## config.mk

```make
export PLATFORM = ihp-sg13g2
export DESIGN_NAME = input_interface
export DESIGN_NICKNAME = d
export VERILOG_FILES = /design/src/rtl/input_interface.sv
export SDC_FILE = /design/constraint.sdc
export NUM_CORES = 1
export LEC_CHECK = 0
export ABC_AREA = 0
export ABC_CLOCK_PERIOD_IN_PS = 8320
export BUFFER_PORTS_ARGS = -buffer_cell sg13g2_buf_2
export CAP_MARGIN = 20
export CORE_MARGIN = 35
export CORE_UTILIZATION = 55
export CTS_BUF_LIST = sg13g2_buf_4 sg13g2_buf_8
export DETAILED_ROUTE_END_ITERATION = 16
export GPL_TIMING_DRIVEN = 0
export PLACE_DENSITY = 0.91
export RECOVER_POWER = 100
export SYNTH_ARGS = -nofsm -noshare
export SYNTH_HDL_FRONTEND = slang
export SYNTH_SLANG_ARGS = --single-unit
```

## constraint.sdc

```tcl
create_clock -name clk -period 8.32 [get_ports clk]
set_input_delay 0.832 -clock clk [delete_from_list [all_inputs] [get_ports clk]]
set_output_delay 0.832 -clock clk [all_outputs]
set_load 0.05 [all_outputs]
```

## src/rtl/input_interface.sv

```systemverilog
// Byte-serial AES input front end: assembles key and plaintext MSB-first, pulses start, holds words until done.
// Optional key reuse across blocks is enabled by defining KEY_REUSE_EN.
module input_interface (
  input  logic         clk,
  input  logic         rst_,
  input  logic [7:0]   data_in,
  input  logic         data_valid,
  output logic         in_ready,
  input  logic         new_key,
  input  logic         transformer_done,
  output logic [127:0] key,
  output logic [127:0] plaintext,
  output logic         transformer_start,
  output logic         busy
);

  localparam int unsigned BLOCK_W = 128;
  localparam int unsigned BYTE_W  = 8;
  localparam int unsigned CNT_W   = 4;
  localparam int unsigned LAST_BYTE = BLOCK_W / BYTE_W - 1;

  typedef enum logic [2:0] {
    IDLE      = 3'd0,
    LOAD_KEY  = 3'd1,
    LOAD_TEXT = 3'd2,
    START     = 3'd3,
    BUSY      = 3'd4
  } state_e;

  state_e               state_q, state_d;
  logic [CNT_W-1:0]     cnt_q, cnt_d;
  logic [BLOCK_W-1:0]   key_q, key_d;
  logic [BLOCK_W-1:0]   text_q, text_d;
  logic                 ready_q, ready_d;
  logic                 start_q, start_d;
  logic                 busy_q, busy_d;
  logic                 reload_c;
  logic                 xfer_c;

`ifdef KEY_REUSE_EN
  // Key reload request at a block boundary pre-empts any byte offered the same cycle.
  assign reload_c = new_key && (state_q == LOAD_TEXT) && (cnt_q == '0);
`else
  logic unused_new_key;
  assign unused_new_key = new_key;
  assign reload_c       = 1'b0;
`endif

  assign in_ready = ready_q & ~reload_c;
  assign xfer_c   = data_valid & in_ready;

  always_ff @(posedge clk or posedge rst_) begin
    if (rst_) begin
      state_q <= IDLE;
      cnt_q   <= '0;
      key_q   <= '0;
      text_q  <= '0;
      ready_q <= 1'b0;
      start_q <= 1'b0;
      busy_q  <= 1'b0;
    end else begin
      state_q <= state_d;
      cnt_q   <= cnt_d;
      key_q   <= key_d;
      text_q  <= text_d;
      ready_q <= ready_d;
      start_q <= start_d;
      busy_q  <= busy_d;
    end
  end

  always_comb begin
    state_d = state_q;
    cnt_d   = cnt_q;
    key_d   = key_q;
    text_d  = text_q;
    ready_d = 1'b0;
    start_d = 1'b0;
    busy_d  = 1'b0;

    unique case (state_q)
      IDLE: state_d = LOAD_KEY;

      LOAD_KEY: begin
        if (xfer_c) begin
          key_d = {key_q[BLOCK_W-BYTE_W-1:0], data_in};
          cnt_d = cnt_q + CNT_W'(1);
          if (cnt_q == CNT_W'(LAST_BYTE)) state_d = LOAD_TEXT;
        end
      end

      LOAD_TEXT: begin
        if (reload_c) begin
          state_d = LOAD_KEY;
        end else if (xfer_c) begin
          text_d = {text_q[BLOCK_W-BYTE_W-1:0], data_in};
          cnt_d  = cnt_q + CNT_W'(1);
          if (cnt_q == CNT_W'(LAST_BYTE)) state_d = START;
        end
      end

      START: state_d = BUSY;

      BUSY: begin
        if (transformer_done) begin
`ifdef KEY_REUSE_EN
          state_d = new_key ? LOAD_KEY : LOAD_TEXT;
`else
          state_d = LOAD_KEY;
`endif
        end
      end

      default: state_d = IDLE;
    endcase

    // Output flags track the state being entered so they are registered alongside it.
    ready_d = (state_d == LOAD_KEY) || (state_d == LOAD_TEXT);
    start_d = (state_d == START);
    busy_d  = (state_d == BUSY);
  end

  assign key               = key_q;
  assign plaintext         = text_q;
  assign transformer_start = start_q;
  assign busy              = busy_q;

endmodule

```

After elaboration in Yosys (flattened, before gate mapping)
Cells that the tools add are included.

Flip-flop bits (word level): 266. Input port bits: 13. Output and inout bits: 259. Logic and storage cells: 30.

Add/subtract/negate cells: 1. Eq/ne operators: 9. Mux-type cells: 6. Bitwise operators: 1. Reductions and logical operators: 6.

Operators with widths (count): $mux W3 (5); $pmux W3 S5 (1); $eq A3 B2 Y1 const B (4); $eq A3 B1 Y1 const B (2); $eq A3 B3 Y1 const B (2); $reduce_and A2 Y1 (3); $add A4 B1 Y4 const B (1); $eq A4 B4 Y1 const B (1); $logic_not A3 Y1 (1); $reduce_or A2 Y1 (1); $and A1 B1 Y1 (1); $logic_or A1 B1 Y1 (1).

Depth between registers and ports, before layout
Gate-level depths: netlist of run 1.

Depth in word-level cells: 6. Depth in mapped cells: 6. Gate-level depth less buffers: 3.

Worst setup path after synthesis of run 1
No wires, ideal clock.

Kind: input -> register. Start point: input data_valid. End point: register key_q[100], in the netlist key[100]. Setup time: 0.124 ns. Data arrival time: 1.572 ns. Data required time: 8.196 ns. Slack: 6.625 ns. Stages: 6. Buffers on the path: 3. Cell sequence: nand3b_1 buf_4 nor3_2 buf_16 buf_16 mux2_1.

Longest elaborated chain between the ends: 2.

Ends and longest elaborated chain: start: declaration (RTL line 7) `input logic data_valid,`; $and A1 B1 Y1 (RTL line 50) `assign xfer_c = data_valid & in_ready;`; $reduce_and A2 Y1 (no line); end signal: assignment (RTL line 64) `key_q <= key_d;`; end: declaration (RTL line 32) `logic [BLOCK_W-1:0] key_q, key_d;`.

Every way passes these cells. A chain may end at the register's enable or synchronous reset.

Worst setup path in the final report of run 1
Start point: input data_valid. End point: register key_q[4], in the netlist key[4].

Same word-level chain as after synthesis.

==> impl_metrics.toml, run 1 <==
[sta]
drv_fanout = 0
rsz0062_at_grt = "false"
final.setup.tns_ps = 0
fin_skew_ps = 9.82
slew_headroom_pct = 88.1
fin_crit_ps = 2830
timing.fmax_ghz = 0.353
setup_violations = 0
maxSlewViolCount = 0
timing.hold.ws_ps = 295
hold_viol = 0
worst_pin_slew_ps = 297
fin_crit_sh_pct = 34.0

[setup_path]
critPathCaptureType = "flop"
required_ps = 8470
worst_ep_arrival_time_ps = 2980
cp-start-kind = "primary input"
worstSetupPathType = "in2reg"
worst-path-max-fanout = 8

[clock_network]
htreeDepth = 3
clk_latency_ps = 280
cts_buffers = 43
clk_path_buf_depth = 3
cts_hold_buf = 0
cts_resized = 0
cts_tree = "built"
path_clk_slew_ps = 30
clock-sinks = 265
cts_root_buf = "buf_8"
cts_setup_buffers = 0

[layout]
nNetsFinal = 996
layout-drive-gt1-share_pct = 6.17
diodes = 0
final_cell_mix = "buf_1, dfrbpq_1, mux2_1"
syn_to_final_growth_pct = 16.3
layout_commonest_cell = "buf_1"

[yosys]
synthDistinctLibCells = 24
syn_nets = 603
yosys_register_bits = 265
synth-simple-area-share_pct = 1.06
syn-cell-area_sq_um = 19000
synthMuxAreaShare_pct = 24.5
synth_compound_area_share_pct = 0.354
yosysSeqAreaShare_pct = 68.4
synth_xor_area_share_pct = 0.382
synth_cells = 590
synth_warnings = 1
postSynthAreaPerCell_sq_um = 32.2
synth_comb_area_leader = "multiplexers"

[routing]
wl_um = 40800
drtAntennaViolNets = 0
routedWlPerCell_um = 41.2
wl_metal3_um = 19400
vias_per_cell = 6.13
routed.top_layer = "Metal5"
drt_iter0_markers = 275
wl_metal4_um = 379
metal2_length_um = 21000
drcViolationCount = 0
via_count = 6061
drtPass1Iterations = 4

[die]
initial_core_util_pct = 56.4
die_area_sq_um = 65400
core_sq_um = 33600
nWellTaps = 0
rows = 48
pin_count = 272
die_w_um = 256
die_y_um = 256

[global_routing]
grt_pass1_vias = 6616
overflow = 0
grt_pass1_wl_um = 58100
antenna_found_initial = 0
grt_max_degree = 9
grt_usage_pct = 7.99

[job]
drv_cap = 0

[placed_design]
port_buffers = 270
gp_congestion = 0.592
dp_hpwl_um = 33500

[status]
outcome = "completed"

[power]
power_density_nw_per_um2 = 199
power_leakage_nw = 874
ir_worst_vdd_uv = 3250

[min_path]
hold_class = "reg2reg"
-- stage by stage --
step	utilization (%)	cell area [sq um]	power [W]	setup slack, ps	std cells
6_report	65.7	22100	0.00440	5490	989
5_1_grt	65.7	22100	0.00456	5270	989
4_1_cts	68.9	23200	0.00461	5880	989
3_5_place_dp	65.4	22000	0.00387	5580	938
3_3_place_gp	63.7	21400	0.00383	1380	860
2_1_floorplan	-	19000	0.00343	2800	590
-- critical path, cell delays in order --
cell and delay, ps:
buf_1 60, nand3b_1 90, buf_1 150, nor3_1 140
dlygate4sd3_1 470, buf_1 260, dlygate4sd3_1 510, buf_1 240
mux2_1 220
-- logic make-up (layout without fill, tap and decap cells) --
group | Yosys count | count (layout)
xor gates and xnor gates | 5 | 5
muxes | 256 | 256
AOI/OAI and AO/OA | 7 | 7
and+or+nand+nor | 20 | 20
DFF | 265 | 265
buffers and inverters | 37 | 436
-- synth_stat cells --
cell type  count  area share (%)
xor2_1         2            0.15
nor4_1         1           0.057
buf_16        13             3.1
and2_1         1           0.048
a21oi_1        3            0.14
nand4_1        3            0.17
nor2_1         1           0.038
nand2_1        2           0.076
mux2_1       256              24
nor2_2         1           0.057
a21o_1         1           0.067
nand3b_1       1           0.067
buf_2          2           0.096
or2_1          3            0.14
dfrbpq_1     265              68
o21ai_1        3            0.14
and4_1         1           0.076
nor3_2         1           0.086
nand2b_1       2           0.096
buf_4          1           0.076
buf_8         15             1.9
nor3_1         3            0.14
inv_1          6            0.17
xnor2_1        3            0.23
-- final timing paths --
path	endpoint	from	slack [ps]	cells after the start
worst max register to register	key[4]	busy	5840	8
max in group asynchronous	plaintext[54]	rst_	6430	7
worst max-delay path	key[4]	data_valid	5490	9
worst min-delay path	cnt_q[3]	cnt_q[3]	300	1
worst min register to register	cnt_q[3]	cnt_q[3]	300	1
min in group asynchronous	cnt_q[1]	rst_	1160	4
-- where the power goes --
| group | internal [W] | total [W] | switching (W) |
|---|---|---|---|
| Clock | 0.000436 | 0.000745 | 0.000309 |
| Sequential | 0.00220 | 0.00236 | 0.000164 |
| Combinational | 0.000452 | 0.00129 | 0.000834 |
-- state kept, by name (all words and copies together), names as in the netlist --
signal / cells
key: 128
plaintext: 128
cnt_q: 4
state_q: 2
busy: 1
ready_q: 1
transformer_start: 1
-- area by class of cell --
type,instances,area [sq um]
fill,1527,11500
sequential,265,13000
clock buffer,49,1160
buffer,31,365
timing repair buffer,348,2540
multi-input combinational,288,4980
clock inverter,2,23.6
inverter,6,32.7
-- per-layer routing --
layer | vias to the layer above | track usage [%]
Metal4 | 2 | 0
Metal3 | 59 | 13.5
Metal5 | - | 0
Metal1 | 3110 | -
Metal2 | 2890 | 19.0
(Power assumes the default switching activity.)
==> inputs of run 2 (changes only) <==
--- a/config.mk
+++ b/config.mk
@@ -6,15 +6,15 @@
 export NUM_CORES = 1
 export LEC_CHECK = 0
 export ABC_AREA = 0
-export ABC_CLOCK_PERIOD_IN_PS = 8320
+export ABC_CLOCK_PERIOD_IN_PS = 2600
 export BUFFER_PORTS_ARGS = -buffer_cell sg13g2_buf_2
 export CAP_MARGIN = 20
 export CORE_MARGIN = 35
-export CORE_UTILIZATION = 55
+export CORE_UTILIZATION = 49
 export CTS_BUF_LIST = sg13g2_buf_4 sg13g2_buf_8
 export DETAILED_ROUTE_END_ITERATION = 16
 export GPL_TIMING_DRIVEN = 0
-export PLACE_DENSITY = 0.91
+export PLACE_DENSITY = 0.86
 export RECOVER_POWER = 100
 export SYNTH_ARGS = -nofsm -noshare
 export SYNTH_HDL_FRONTEND = slang
==> constraint.sdc (replaced) <==
create_clock -name clk -period 2.6 [get_ports clk]
set_input_delay 0.26 -clock clk [delete_from_list [all_inputs] [get_ports clk]]
set_output_delay 0.26 -clock clk [all_outputs]
set_load 0.05 [all_outputs]
==> run 2 against run 1 <==
  * First-iteration DRC count down 8.0%
  * Critical path depth down 1
  * Cell area up 0.68%
  * Core utilization down 6.9 points
  * Clock skew down 0.78 ps
  * Register-to-register slack worse by 5400 ps
  * Sequential power rose to 3.2 times the previous value
  * Worst hold slack worse by 110 ps
  * Clock power rose to 3.2 times the previous value
  * Die area up 8.8%
  * Highest routed layer is now Metal4
  * Final cell count unchanged
==> impl_metrics.toml, run 2 (same netlist as run 1, synthesis figures left out) <==
[min_path]
min_to = "plaintext[0]"
worstHoldStart = "data_in[0]"
whs_path_depth = 2
hold_class = "in2reg"

[placed_design]
dp_hpwl_um = 33300
gp_congestion = 0.599
port_buffers = 270

[setup_path]
r2r_slack_ps = 440
path_common_cell = "buf_1"
worstSetupPathType = "reg2reg"
slowest_stage = "dlygate4sd3_1"
r2r_cells = 8
r2r_start = "busy"
max_stage_delay_ps = 460
critPathCaptureType = "flop"
cp-start-kind = "flop"
path_delay_family = "buffers and inverters"
worst_ep_arrival_time_ps = 2320
worst-path-max-fanout = 8
critPathBufInv = 5
timing.rr.end = "plaintext[102]"
path_cells = "nand3b_1 > buf_1 > nor2_1 > dlygate4sd3_1 > buf_1 > buf_1 > buf_1 > mux2_1"
required_ps = 2760

[sta]
slew_headroom_pct = 78.9
final.setup.tns_ps = 0
setup_violations = 0
fin_crit_sh_pct = 83.1
worst_pin_slew_ps = 528
drv_fanout = 0
maxSlewViolCount = 0
fin_crit_ps = 2160
rsz0062_at_grt = "false"
timing.fmax_ghz = 0.463
fin_skew_ps = 9.04
hold_viol = 0

[routing]
drcViolationCount = 0
drt_iter0_markers = 253
wl_um = 40700
drtPass1Iterations = 4
via_count = 5980
drtAntennaViolNets = 0
routedWlPerCell_um = 41.2
vias_per_cell = 6.05

[global_routing]
grt_pass1_vias = 6648
grt_max_degree = 9
overflow = 0
grt_pass1_wl_um = 58400
antenna_found_initial = 0
grt_usage_pct = 7.30

[power]
power_w = 0.0142
power_density_nw_per_um2 = 639
power_leakage_nw = 1130
ir_worst_vdd_uv = 8040

[layout]
layout-drive-gt1-share_pct = 6.98
syn_to_final_growth_pct = 17.1
nNetsFinal = 996
diodes = 0
layout_commonest_cell = "buf_1"
final_cell_mix = "buf_1, dfrbpq_1, mux2_1"

[die]
initial_core_util_pct = 50.1
pin_count = 272
core_sq_um = 37800
die_w_um = 267
die_area_sq_um = 71200
nWellTaps = 0
rows = 51
die_y_um = 267

[clock_network]
cts_root_buf = "buf_8"
cts_setup_buffers = 0
cts_hold_buf = 0
htreeDepth = 3
clk_path_buf_depth = 3
cts_resized = 0
clock-sinks = 265
clk_latency_ps = 280
cts_buffers = 43
cts_tree = "built"
path_clk_slew_ps = 40

[status]
outcome = "completed"

[job]
drv_cap = 0
[run 2: changes by cell type in the layout (fill, tap and decap cells not counted), sizes merged]
cell / delta
buf: +10
dlygate4sd3: -10
[run 2: where the power goes]
group          switching [W]  total (W)  internal (W)
combinational        0.00268    0.00424       0.00156
clock               0.000996    0.00239       0.00139
sequential          0.000526    0.00757       0.00704
[run 2: layer usage]
| metal | global-route usage (%) | up-vias | routed length, um |
|---|---|---|---|
| Metal5 | 0 | - | 0 |
| Metal4 | 0 | 0 | 246 |
| Metal3 | 12.7 | 41 | 19400 |
| Metal2 | 16.8 | 2829 | 21000 |
| Metal1 | - | 3110 | - |
[run 2: worst max path at each step]
stage                           from  depth (start not counted)        endpoint
after floorplan                 rst_                          1            busy
after global placement          rst_                          2        key[108]
after detailed placement  data_valid                          9         key[34]
after CTS                       busy                          8         key[34]
after global routing            busy                          8          key[4]
final                           busy                          8  plaintext[102]
[run 2: per-stage QoR]
stage | hold slack, ps | utilization [%] | instances | instance area (sq um) | setup WS [ps]
final | 182 | 58.7 | 989 | 22200 | 440
after global routing | 150 | 58.7 | 989 | 22200 | 276
after CTS | 158 | 61.2 | 989 | 23200 | 487
after detailed placement | 281 | 58.1 | 938 | 22000 | 437
after global placement | 278 | 56.6 | 860 | 21400 | 457
after floorplan | 265 | - | 590 | 19000 | 970
[run 2: worst register-to-register path: cells and delay by family, from the launching register on]
family / cells / stage delay, ps
buffers and inverters: 5 / 1330
and+or+nand+nor: 2 / 270
DFF: 1 / 230
muxes: 1 / 220
[run 2: cell type report]
| class | count | area (sq um) |
|---|---|---|
| buffer | 31 | 501 |
| clock buffer | 49 | 1160 |
| clock inverter | 2 | 23.6 |
| fill | 1854 | 15600 |
| inverter | 6 | 38.1 |
| multi-input combinational | 288 | 4980 |
| sequential | 265 | 13000 |
| timing repair buffer | 348 | 2540 |
==> inputs of run 3 (changes only) <==
--- a/config.mk
+++ b/config.mk
@@ -6,7 +6,7 @@
 export NUM_CORES = 1
 export LEC_CHECK = 0
 export ABC_AREA = 0
-export ABC_CLOCK_PERIOD_IN_PS = 2600
+export ABC_CLOCK_PERIOD_IN_PS = 1760
 export BUFFER_PORTS_ARGS = -buffer_cell sg13g2_buf_2
 export CAP_MARGIN = 20
 export CORE_MARGIN = 35
==> constraint.sdc (replaced) <==
create_clock -name clk -period 1.76 [get_ports clk]
set_input_delay 0.176 -clock clk [delete_from_list [all_inputs] [get_ports clk]]
set_output_delay 0.176 -clock clk [all_outputs]
set_load 0.05 [all_outputs]
==> run 3 against run 2 <==
  * Cell area is essentially flat
  * Non-clock buffer count is the same
  * Worst setup slack got worse by 310 ps
==> impl_metrics.toml, run 3 (same netlist as run 1, synthesis figures left out) <==
[power]
power_leakage_nw = 1130
power_frac_comb_pct = 29.7
p_clk_share_pct = 16.9
ir_worst_vdd_uv = 11800
switching_share_pct = 29.7
power_density_nw_per_um2 = 942
switchingPower_w = 0.00622
power.internal_w = 0.0147
seqPwrFrac_pct = 53.4

[layout]
diodes = 0
final_cell_mix = "buf_1, dfrbpq_1, mux2_1"
seq_area_sq_um = 13000
nNetsFinal = 996
fill_cells = 1855
stdcell_count = 989
fin_util_pct = 58.7
syn_to_final_growth_pct = 17.0
layout-drive-gt1-share_pct = 8.29
multiInputGateArea_sq_um = 4990
layout_commonest_cell = "buf_1"

[placed_design]
place_ws_ps = -331
dp_hpwl_um = 33300
port_buffers = 270
gp_congestion = 0.599
dpl.cell_count = 938

[clock_network]
cts_hold_buf = 0
clock-sinks = 265
path_clk_slew_ps = 40
cts_setup_buffers = 0
cts_root_buf = "buf_8"
clk_latency_ps = 280
cts_tree = "built"
clk_path_buf_depth = 3
cts_buffers = 43
htreeDepth = 3

[routing]
via_count = 5956
drtPass1Iterations = 4
metal2_length_um = 21200
wl_metal4_um = 113
vias_per_cell = 6.02
drtAntennaViolNets = 0
drt_iter0_markers = 260
drcViolationCount = 0
wl_metal3_um = 19400
routedWlPerCell_um = 41.2
wl_um = 40700

[sta]
rsz0062_at_grt = "false"
worst_pin_slew_ps = 289
fin_skew_ps = 8.71
fin_crit_sh_pct = 92.5
setup_ws_ps = 132
timing.fmax_ghz = 0.614
maxSlewViolCount = 0
setup_violations = 0
timing.hold.ws_ps = 97.2
fin_crit_ps = 1630
drv_fanout = 0
hold_viol = 0
slew_headroom_pct = 88.5
final.setup.tns_ps = 0

[global_routing]
grt_pass1_wl_um = 58400
antenna_found_initial = 0
overflow = 0
grt_pass1_vias = 6658
grt_max_degree = 9
grt_usage_pct = 7.30

[setup_path]
worst_ep_arrival_time_ps = 1780
cp-start-kind = "flop"
path_common_cell = "buf_1"
path_cells = "nand3b_1 > buf_4 > nor2_2 > buf_1 > buf_2 > buf_1 > buf_1 > mux2_1"
worst-path-max-fanout = 8
slowest_stage = "buf_1"
critPathCaptureType = "flop"
max_stage_delay_ps = 240
required_ps = 1920
worstSetupPathType = "reg2reg"

[die]
initial_core_util_pct = 50.1
rows = 51
die_w_um = 267
pin_count = 272
nWellTaps = 0
die_y_um = 267
core_sq_um = 37800
die_area_sq_um = 71200

[min_path]
hold_class = "in2reg"

[status]
outcome = "completed"

[job]
drv_cap = 0
## run 3: changes by cell type in the layout (fill, tap and decap cells not counted), sizes merged
cell         previous run  this run
buf                   423       428
dlygate4sd3             5         0
## run 3: worst paths after layout
kind	from	endpoint	cells after the start	slack, ps
max reg2reg	busy	plaintext[114]	8	130
min in group asynchronous	rst_	key[61]	4	490
max in group asynchronous	rst_	plaintext[32]	7	560
min	data_in[0]	plaintext[0]	2	100
min reg2reg	cnt_q[3]	cnt_q[3]	1	290
max	busy	plaintext[114]	8	130
## run 3: through the flow
| step | instance area [sq um] | total power (W) |
|---|---|---|
| after floorplan | 19000 | 0.0161 |
| after global placement | 21400 | 0.0180 |
| after detailed placement | 22000 | 0.0183 |
| after CTS | 23200 | 0.0218 |
| after global routing | 22200 | 0.0217 |
| final | 22200 | 0.0209 |
## run 3: repair_timing
item                                   in CTS  in global routing
gates resized for setup                     4                  7
setup endpoints to repair                 144                 54
cloned                                      0                  0
endpoints found under the hold margin       0                  0
## run 3: power by group through the flow
stage / combinational (W) / sequential (W) / clock [W]
after floorplan: 0.00264 / 0.0135 / 0
after global placement: 0.00676 / 0.0112 / 0
after detailed placement: 0.00701 / 0.0113 / 0
after CTS: 0.00697 / 0.0112 / 0.00359
after global routing: 0.00654 / 0.0113 / 0.00379
final: 0.00622 / 0.0112 / 0.00354
## run 3: critical path: cells and delay by family (launching register included)
| kind | cells | cell delay [ps] |
|---|---|---|
| DFF | 1 | 230 |
| muxes | 1 | 220 |
| and+or+nand+nor | 2 | 230 |
| buffers and inverters | 5 | 830 |
## run 3: layout make-up
class | instances | area share, %
clock buffers | 49 | 5.20
inverters | 6 | 0.172
repair buffers | 348 | 11.6
flip-flops and latches | 265 | 58.5
clock inverters | 2 | 0.106
plain buffers | 31 | 2.06
multi-input cells | 288 | 22.4
## run 3: routing by layer
metal   GRT usage [%]  vias up  part of all wire, %
Metal1              -     3109                    -
Metal2           16.8     2818                   52
Metal3           12.7       29                   48
Metal4              0        0                 0.28
Metal5              0        -                    0
